==> src/rtl/mips_processor_pkg.sv <==
// mips_processor_pkg: opcodes, funct codes, ALU/FSM enums and the control bundle.
package mips_processor_pkg;
  localparam logic [5:0] OP_LW = 6'h23, OP_SW = 6'h2B, OP_RTYPE = 6'h00;
  localparam logic [5:0] OP_BEQ = 6'h04, OP_ADDI = 6'h08, OP_J = 6'h02;
  localparam logic [5:0] FN_ADD = 6'h20, FN_SUB = 6'h22, FN_AND = 6'h24, FN_OR = 6'h25, FN_SLT = 6'h2A;
  typedef enum logic [2:0] {ALU_ADD, ALU_SUB, ALU_AND, ALU_OR, ALU_SLT} alu_op_t;
  typedef enum logic [1:0] {SRC_REG, SRC_IMM, SRC_OFF} src_b_t;
  typedef enum logic [3:0] {
    FETCH, DECODE, MEMADR, MEMRD, MEMWB, MEMWR, EXECUTE, ALUWB, BRANCH, ADDIEX, ADDIWB, JUMP
  } state_t;
  typedef struct packed {
    logic    ir_write;
    logic    pc_inc;
    logic    pc_branch;
    logic    pc_jump;
    logic    ab_load;
    logic    alu_load;
    logic    src_a_pc;
    src_b_t  src_b;
    alu_op_t alu;
    logic    mdr_load;
    logic    iord;
    logic    reg_write;
    logic    mem_to_reg;
    logic    reg_dst;
  } ctrl_t;
  function automatic alu_op_t funct_to_alu(input logic [5:0] f);
    return f == FN_SUB ? ALU_SUB : f == FN_AND ? ALU_AND : f == FN_OR ? ALU_OR :
           f == FN_SLT ? ALU_SLT : ALU_ADD;
  endfunction
  function automatic logic [31:0] alu(input alu_op_t op, input logic [31:0] a, input logic [31:0] b);
    return op == ALU_SUB ? a - b : op == ALU_AND ? a & b : op == ALU_OR ? a | b :
           op == ALU_SLT ? {31'd0, $signed(a) < $signed(b)} : a + b;
  endfunction
endpackage

==> src/rtl/mips_processor_datapath.sv <==
// mips_datapath: PC, IR, MDR, A/B, ALUOut, register file and ALU of the multicycle core.
module mips_datapath
  import mips_processor_pkg::*;
(
  input  logic        clk,
  input  logic        reset,
  input  logic [31:0] memdata,
  input  ctrl_t       ctrl,
  output logic [31:0] addr,
  output logic [31:0] writedata,
  output logic [5:0]  op,
  output logic [5:0]  funct
);
  logic [31:0] pc_q, pc_d, ir_q, ir_d, a_q, a_d, b_q, b_d, alu_out_q, alu_out_d, mdr_q, mdr_d;
  logic [31:0] rf_q [32];
  logic [31:0] pcout, instruct, Ain, Bin, wrData, imm, src_a, src_b;
  logic [4:0]  wrAddr;
  assign pcout     = pc_q;
  assign instruct  = ir_q;
  assign Ain       = a_q;
  assign Bin       = b_q;
  assign op        = instruct[31:26];
  assign funct     = instruct[5:0];
  assign writedata = Bin;
  assign addr      = ctrl.iord ? alu_out_q : pcout;
  assign wrAddr    = ctrl.reg_dst ? instruct[15:11] : instruct[20:16];
  assign wrData    = ctrl.mem_to_reg ? mdr_q : alu_out_q;
  always_comb begin
    imm       = {{16{instruct[15]}}, instruct[15:0]};
    src_a     = ctrl.src_a_pc ? pcout : Ain;
    src_b     = ctrl.src_b == SRC_REG ? Bin : ctrl.src_b == SRC_IMM ? imm : imm << 2;
    pc_d      = ctrl.pc_inc ? pcout + 32'd4 :
                ctrl.pc_jump ? {pcout[31:28], instruct[25:0], 2'b00} :
                (ctrl.pc_branch && Ain == Bin) ? alu_out_q : pcout;
    ir_d      = ctrl.ir_write ? memdata : ir_q;
    a_d       = ctrl.ab_load ? rf_q[instruct[25:21]] : a_q;
    b_d       = ctrl.ab_load ? rf_q[instruct[20:16]] : b_q;
    alu_out_d = ctrl.alu_load ? alu(ctrl.alu, src_a, src_b) : alu_out_q;
    mdr_d     = ctrl.mdr_load ? memdata : mdr_q;
  end
  always_ff @(posedge clk) begin
    if (reset) begin
      pc_q      <= '0;
      ir_q      <= '0;
      a_q       <= '0;
      b_q       <= '0;
      alu_out_q <= '0;
      mdr_q     <= '0;
      for (int i = 0; i < 32; i++) rf_q[i] <= '0;
    end else begin
      pc_q      <= pc_d;
      ir_q      <= ir_d;
      a_q       <= a_d;
      b_q       <= b_d;
      alu_out_q <= alu_out_d;
      mdr_q     <= mdr_d;
      if (ctrl.reg_write && wrAddr != 5'd0) rf_q[wrAddr] <= wrData;
    end
  end
endmodule

==> src/rtl/mips_processor.sv <==
// mips_processor: multicycle MIPS-32 core; Moore controller FSM driving mips_datapath.
module mips_processor
  import mips_processor_pkg::*;
(
  input  logic        clk,
  input  logic        reset,
  input  logic [31:0] memdata,
  output logic [31:0] addr,
  output logic        memread,
  output logic        memwrite,
  output logic [31:0] writedata
);
  state_t     state_q, state_d;
  ctrl_t      ctrl;
  logic       regwrite;
  logic [5:0] op, funct;
  assign memread  = state_q == FETCH || state_q == MEMRD;
  assign memwrite = state_q == MEMWR;
  assign regwrite = state_q == MEMWB || state_q == ALUWB || state_q == ADDIWB;
  always_comb begin
    ctrl            = '0;
    ctrl.ir_write   = state_q == FETCH;
    ctrl.pc_inc     = state_q == FETCH;
    ctrl.ab_load    = state_q == DECODE;
    ctrl.src_a_pc   = state_q == DECODE;
    ctrl.src_b      = state_q == DECODE ? SRC_OFF :
                      (state_q == MEMADR || state_q == ADDIEX) ? SRC_IMM : SRC_REG;
    ctrl.alu        = state_q == EXECUTE ? funct_to_alu(funct) : ALU_ADD;
    ctrl.alu_load   = state_q == DECODE || state_q == MEMADR || state_q == ADDIEX || state_q == EXECUTE;
    ctrl.mdr_load   = state_q == MEMRD;
    ctrl.iord       = state_q == MEMRD || state_q == MEMWR;
    ctrl.reg_write  = regwrite;
    ctrl.mem_to_reg = state_q == MEMWB;
    ctrl.reg_dst    = state_q == ALUWB;
    ctrl.pc_branch  = state_q == BRANCH;
    ctrl.pc_jump    = state_q == JUMP;
  end
  always_comb begin
    state_d = FETCH;
    case (state_q)
      FETCH:   state_d = DECODE;
      DECODE:  state_d = (op == OP_LW || op == OP_SW) ? MEMADR : op == OP_RTYPE ? EXECUTE :
                         op == OP_BEQ ? BRANCH : op == OP_ADDI ? ADDIEX : op == OP_J ? JUMP : FETCH;
      MEMADR:  state_d = op == OP_LW ? MEMRD : MEMWR;
      MEMRD:   state_d = MEMWB;
      EXECUTE: state_d = ALUWB;
      ADDIEX:  state_d = ADDIWB;
      default: state_d = FETCH;
    endcase
  end
  always_ff @(posedge clk) state_q <= reset ? FETCH : state_d;
  mips_datapath datapath (
    .clk(clk), .reset(reset), .memdata(memdata), .ctrl(ctrl),
    .addr(addr), .writedata(writedata), .op(op), .funct(funct)
  );
endmodule

==> config.mk <==
export PLATFORM = ihp-sg13g2
export DESIGN_NAME = mips_processor
export DESIGN_NICKNAME = d
export VERILOG_FILES = /design/src/rtl/mips_processor_pkg.sv /design/src/rtl/mips_processor_datapath.sv /design/src/rtl/mips_processor.sv
export SDC_FILE = /design/constraint.sdc
export NUM_CORES = 2
export LEC_CHECK = 0
export BUFFER_PORTS_ARGS = -buffer_cell sg13g2_buf_4
export CAP_MARGIN = 25
export CORE_MARGIN = 22
export CORE_UTILIZATION = 40
export CTS_BUF_LIST = sg13g2_buf_4 sg13g2_buf_8
export DETAILED_ROUTE_END_ITERATION = 16
export HOLD_SLACK_MARGIN = 0.12
export PLACE_DENSITY = 0.59
export SLEW_MARGIN = 20
export SYNTH_ARGS = -nofsm -noshare
export SYNTH_HDL_FRONTEND = slang
export SYNTH_SLANG_ARGS = --single-unit
==> constraint.sdc <==
create_clock -name clk -period 6.8 [get_ports clk]
set_input_delay 0.34 -clock clk [delete_from_list [all_inputs] [get_ports clk]]
set_output_delay 0.34 -clock clk [all_outputs]
set_load 0.02 [all_outputs]
After elaboration in Yosys (flattened, before gate mapping) --
Memory sizes are Yosys's and may differ from the RTL's. A register that Yosys moved wholly into a read port is not among the register bits. Index checks and enable logic that the tools add are counted.
Word-level totals: output and inout bits 66, word-level logic and storage cells 94, flip-flop bits (word level) 132, RAM bits 1024, memories kept 1, input bits 34
Memories:
- datapath.rf_q | words 32, width 32, read ports 2, clocked after memory_dff 2, wr ports 32, RTL line mips_processor_datapath.sv:15 | logic [31:0] rf_q [32];
Operators by class: mux-type cells 35, bitwise gates (word level) 2, eq/ne operators 27, add/subtract/negate cells 3, $lt $le $gt $ge 1, reductions and logical operators 19
Operator list (count):
- 32-bit two-way mux | 12
- 6-bit equality test (second input constant) | 6
- 32-bit by 3-bit adder with 32-bit output (second input constant) | 1
- 32-bit adder | 1
- 32-bit AND | 1
- 32-bit equality test | 1
- 32-bit less-than comparator | 1
- 32-bit OR | 1
- 32-bit OR reduction | 1
- 32-bit subtractor | 1
- 4-bit case mux with 6 select lines | 1
- 4-bit two-way mux | 5
- 3-bit two-way mux | 6
- 17-bit two-way mux | 1
- 4-bit by 3-bit equality test with 1-bit output (second input constant) | 4
- 4-bit equality test (second input constant) | 4
- 5-bit two-way mux | 2
- 1-bit logical OR | 9
- 4-bit by 2-bit equality test with 1-bit output (second input constant) | 2
- 1-bit two-way mux | 7
- 3-bit by 2-bit equality test with 1-bit output (second input constant) | 2
- 6-bit by 2-bit equality test with 1-bit output (second input constant) | 1
- 6-bit by 3-bit equality test with 1-bit output (second input constant) | 1
- 6-bit by 4-bit equality test with 1-bit output (second input constant) | 1
- 14 further kinds | 15

Depth between registers and ports, before layout --
word-level depth 12, gate-level depth with buffers 26, mapped depth without buffers 15

By module --
From an unflattened synthesis, not the netlist that was laid out.
Unflattened totals: cell total of the unflattened synthesis 6859, area, all modules 127227.0 sq um
By module, submodules not included:
- mips_datapath | cells each 6791, times used 1, seq. area each 58002.7 sq um, area an instance 126383.3 sq um
- mips_processor | cells each 68, times used 1, seq. area each 196.0 sq um, area an instance 843.7 sq um

Worst setup path after synthesis --
Ideal clock, no wire load.
path kind reg-to-reg, start point reg state_q[3], end point reg datapath.alu_out_q[31], library setup time 120 ps, buffers on the path 8, slack 4196 ps, stages on the path, launching flop included 24, required time 6680 ps, arrival time 2483 ps, clock period less this slack 2604 ps, cell sequence dfrbpq_1 -> buf_8 -> buf_16 -> nor2b_2 -> buf_8 -> a22oi_1 -> buf_4 -> buf_8 -> and3_1 -> buf_2 -> or2_1 -> buf_4 -> xnor2_1 -> nand4_1 -> nor4_1 -> a221oi_1 -> buf_2 -> a21o_2 -> a221oi_1 -> nor3_2 -> o21ai_1 -> nand2_1 -> or4_1 -> nand3_1
Between the ends: longest elaborated chain between the ends 12, elaborated cells between the ends (all ways) 28, those cells by class 2 x add/sub; 9 x eq/ne; 10 x mux; 2 x bitwise; 5 x reduce/logical
RTL lines:
- start, declared | RTL line mips_processor.sv:13 | state_t state_q, state_d;
- start signal, assigned | RTL line mips_processor.sv:51 | always_ff @(posedge clk) state_q <= reset ? FETCH : state_d;
- 4-bit by 2-bit equality test with 1-bit output / 4-bit equality test (equally long branches) | RTL line mips_processor.sv:27, mips_processor.sv:29
- 1-bit logical OR | RTL line mips_processor.sv:27 | (state_q == MEMADR || state_q == ADDIEX) ? SRC_IMM : SRC_REG;
- 1-bit two-way mux | RTL line mips_processor.sv:27
- 2-bit two-way mux | RTL line mips_processor.sv:26 | ctrl.src_b = state_q == DECODE ? SRC_OFF :
- 2-bit by 1-bit equality test with 1-bit output | RTL line mips_processor_datapath.sv:31 | src_b = ctrl.src_b == SRC_REG ? Bin : ctrl.src_b == SRC_IMM ? imm : imm << 2;
- 17-bit two-way mux | RTL line mips_processor_datapath.sv:31
- 32-bit two-way mux | RTL line mips_processor_datapath.sv:31
- 32-bit adder | RTL line mips_processor_pkg.sv:33 | op == ALU_SLT ? {31'd0, $signed(a) < $signed(b)} : a + b;
- 32-bit two-way mux | RTL line mips_processor_pkg.sv:33
- 32-bit two-way mux (3 in series) | RTL line mips_processor_pkg.sv:32 | return op == ALU_SUB ? a - b : op == ALU_AND ? a & b : op == ALU_OR ? a | b :
- end signal, assigned | RTL line mips_processor_datapath.sv:55 | alu_out_q <= alu_out_d;
- end, declared | RTL line mips_processor_datapath.sv:14 | logic [31:0] pc_q, pc_d, ir_q, ir_d, a_q, a_d, b_q, b_d, alu_out_q, alu_out_d, mdr_q, mdr_d;
Parallel ways exist; a longest one is shown, timed or not. A chain may end at the register's enable or synchronous reset.

Final worst setup path --
start point reg state_q[0], end point reg datapath.alu_out_q[31]
The elaborated chain is that of the path after synthesis.

==> metrics.txt <==
status=finished with violations; failing checks=max-fanout violations; Nets=8519; kind of critical path=reg2reg; buffers plus inverters on the worst setup path=2; crit-path most repeated cell=o21ai_1; share of the synthesized area in the top cell type=45.9%; Synth Flop Type=dfrbpq_1; Crit path max-delay family=compound AO/OA/AOI/OAI gates; vias in the first global route=58335; post-CTS setup buffers=0; critical path cell sequence=buf_1 > nand2b_2 > buf_1 > o21ai_1 > and3_1 > nor2_1 > a221oi_1 > o21ai_1 > o21ai_1 > a221oi_1 > a21o_2 > a221oi_1 > nor3_2 > o21ai_1 > nand2_1 > or4_1 > nand3_1; routed length on Metal2=169 mm; worst skew pair latency=0.51 ns; WL Metal4=18.8 mm; Hold Crit Start=datapath.rf_q[31][16]; fillers=18551; Ports=100; Placer Congestion=0.560; #FFs+latches synth=1188; Storage cell area=58200 sq um; n_taps=0; die width=607 um; Least-Margin Pin Slew=1.28 ns; dpl cells=8251; Critical Path Max Stage Delay=0.63 ns; antenna violations before repair=2; Final Slew Violations=0; Crit-path slowest cell=o21ai_1; f_max=0.245 GHz; endpoints failing setup=0; hold depth=2; Tmin final=4.08 ns; post-synthesis cell type count=40; RR Startpoint=state_q[0]; total CTS buffers=198; WL final=351 mm; Cell Pwr Density=152 nW/um^2; share of cells above drive strength 1=3.93%; first-pass GRT wire length=497 mm; Mapped Cells=6925; Buffers on Ports=99; Tcrit/Tclk final=60.0%; Post-CTS Hold Fix Bufs=34; synthesized area=127000 sq um; Final Total Pwr=21.7 mW; CP endpoint kind=register; Hold Violations, Final=0; post-layout util=45.1%; area of the multi-input gates=60500 sq um; pin count of the biggest net entering global routing=17; most numerous cell in the Yosys netlist=o21ai_1; R2R cell count=17; Peak supply drop=5.93 mV; r2r endpoint=datapath.alu_out_q[31]; Metal3 wire len=161 mm; register area share after synthesis=45.9%; Detail Route Antenna Nets=0; ANT cells=0; WP data required=7.18 ns; Static Leakage=11400 nW; unrepaired setup endpoints after global routing=false; dpl ws=2.81 ns; TritonCTS clock tree=done; Die Area=369000 sq um; GRT Residual Overflow=0; Clock Sinks=1188; drt first pass iters=5; Die Ht=607 um; CTS root buffer=buf_8; core area=315000 sq um; largest cells by area after synthesis=dfrbpq_1 (46%), mux4_1 (17%), o21ai_1 (8.9%); Yosys Warn Count=1; total of max-cap violations=0; row count=148; via count=59676; clock transition at the registers of the reported paths=0.03 ns; Syn Area/Cell=18.3 sq um; most frequent cells after synthesis=o21ai_1 (1239), dfrbpq_1 (1188), nand3_1 (1066); Cell Area, Placed=137000 sq um; max_slew headroom=49.0%; post-synth top area cell=dfrbpq_1; R2R setup slack=2.72 ns; final instance area=142000 sq um; Hold EP=datapath.rf_q[31][16]; initial cell density of the core=40.3%; worst setup margin=2.72 ns; Syn-to-layout area delta=12.0%; Critical Path AT=4.46 ns; H-tree levels=5; vias per cell=7.02; GRT Total Usage=11.9%; max-fanout violation count=1; non-filler cells, final=8498; post-DP HPWL=275 mm; DRC violations left=0; worst hold-check path type=reg2reg; Fin Setup TNS=0 ns; Final Skew=0.0256 ns; WHS=0.299 ns; initial drt markers=4333; CP Launch Type=register; routed len/inst=41.3 um; worst-path maximum fanout=8; Resized Gates After CTS=0; Longest Clk Path Bufs=4
[where the power goes]
part | total (mW) | internal (mW) | switching, mW
Clock | 4.23 | 2.27 | 1.95
Combinational | 7.36 | 3.56 | 3.80
Sequential | 10.1 | 9.77 | 0.313
Total | 21.7 | 15.6 | 6.06
[worst max path at each step]
stage          startpoint                     end  slack [ns]  cells after the start
5_1_grt        state_q[0]  datapath.alu_out_q[31]        2.42                     17
3_3_place_gp   state_q[0]  datapath.alu_out_q[31]        2.86                     17
6_report       state_q[0]  datapath.alu_out_q[31]        2.72                     17
4_1_cts        state_q[0]  datapath.alu_out_q[31]        2.78                     17
2_1_floorplan  state_q[3]  datapath.alu_out_q[31]        4.20                     23
3_5_place_dp   state_q[0]  datapath.alu_out_q[31]        2.81                     17
[worst reg2reg max path: stages (launching register included)]
cell	delay, ns
dfrbpq_1	0.22
buf_1	0.19
nand2b_2	0.13
buf_1	0.21
o21ai_1	0.64
and3_1	0.27
nor2_1	0.12
a221oi_1	0.24
o21ai_1	0.21
o21ai_1	0.33
a221oi_1	0.36
a21o_2	0.23
a221oi_1	0.20
nor3_2	0.11
o21ai_1	0.14
nand2_1	0.10
or4_1	0.21
nand3_1	0.04
[per-layer routing]
layer / track usage (%) / vias up / part of all wire [%]
Metal1: - / 28747 / -
Metal2: 27.6 / 28707 / 48
Metal3: 19.7 / 2153 / 46
Metal4: 0.769 / 69 / 5.4
Metal5: 0.129 / - / 0.41
[state kept, by name, indices dropped and copies added, names as in the netlist]
register and cells:
datapath.instruct 32, datapath.pc_q 32, datapath.alu_out_q 32, state_q 4, datapath.writedata 32, datapath.Ain 32
datapath.mdr_q 32, datapath.rf_q 992
[cell usage in the layout, fill, tap and decap left out, drive strengths merged, types with 58 or more instances in the layout]
cell,n
a21o,59
a21oi,345
a221oi,59
a22oi,94
buf,1316
dfrbpq,1188
inv,116
mux2,174
mux4,556
nand2,447
nand3,1066
nor2,179
nor2b,58
nor3,67
o21ai,1239
tiehi,1188
[cell families (layout without fill, tap and decap cells)]
| logic type | count (synthesis) | count (layout) | share of synthesized area (%) |
|---|---|---|---|
| AND/OR/NAND/NOR | 2038 | 2038 | 14.0 |
| AO/OA/AOI/OAI | 1796 | 1796 | 13.4 |
| flip-flops | 1188 | 1188 | 45.9 |
| buffers and inverters | 1080 | 1466 | 6.50 |
| multiplexers | 730 | 730 | 19.2 |
| XOR/XNOR | 92 | 92 | 1.05 |
| other | 1 | 1188 | 0.00572 |
[cell type report]
| type | instances | share of cell area, % |
|---|---|---|
| tie | 1188 | 6.07 |
| timing repair buffer | 1141 | 6.55 |
| sequential | 1188 | 40.9 |
| inverter | 112 | 0.430 |
| multi-input combinational | 4656 | 42.5 |
| clock buffer | 209 | 3.47 |
| clock inverter | 4 | 0.0153 |
Power figures use the tool's default switching activity.
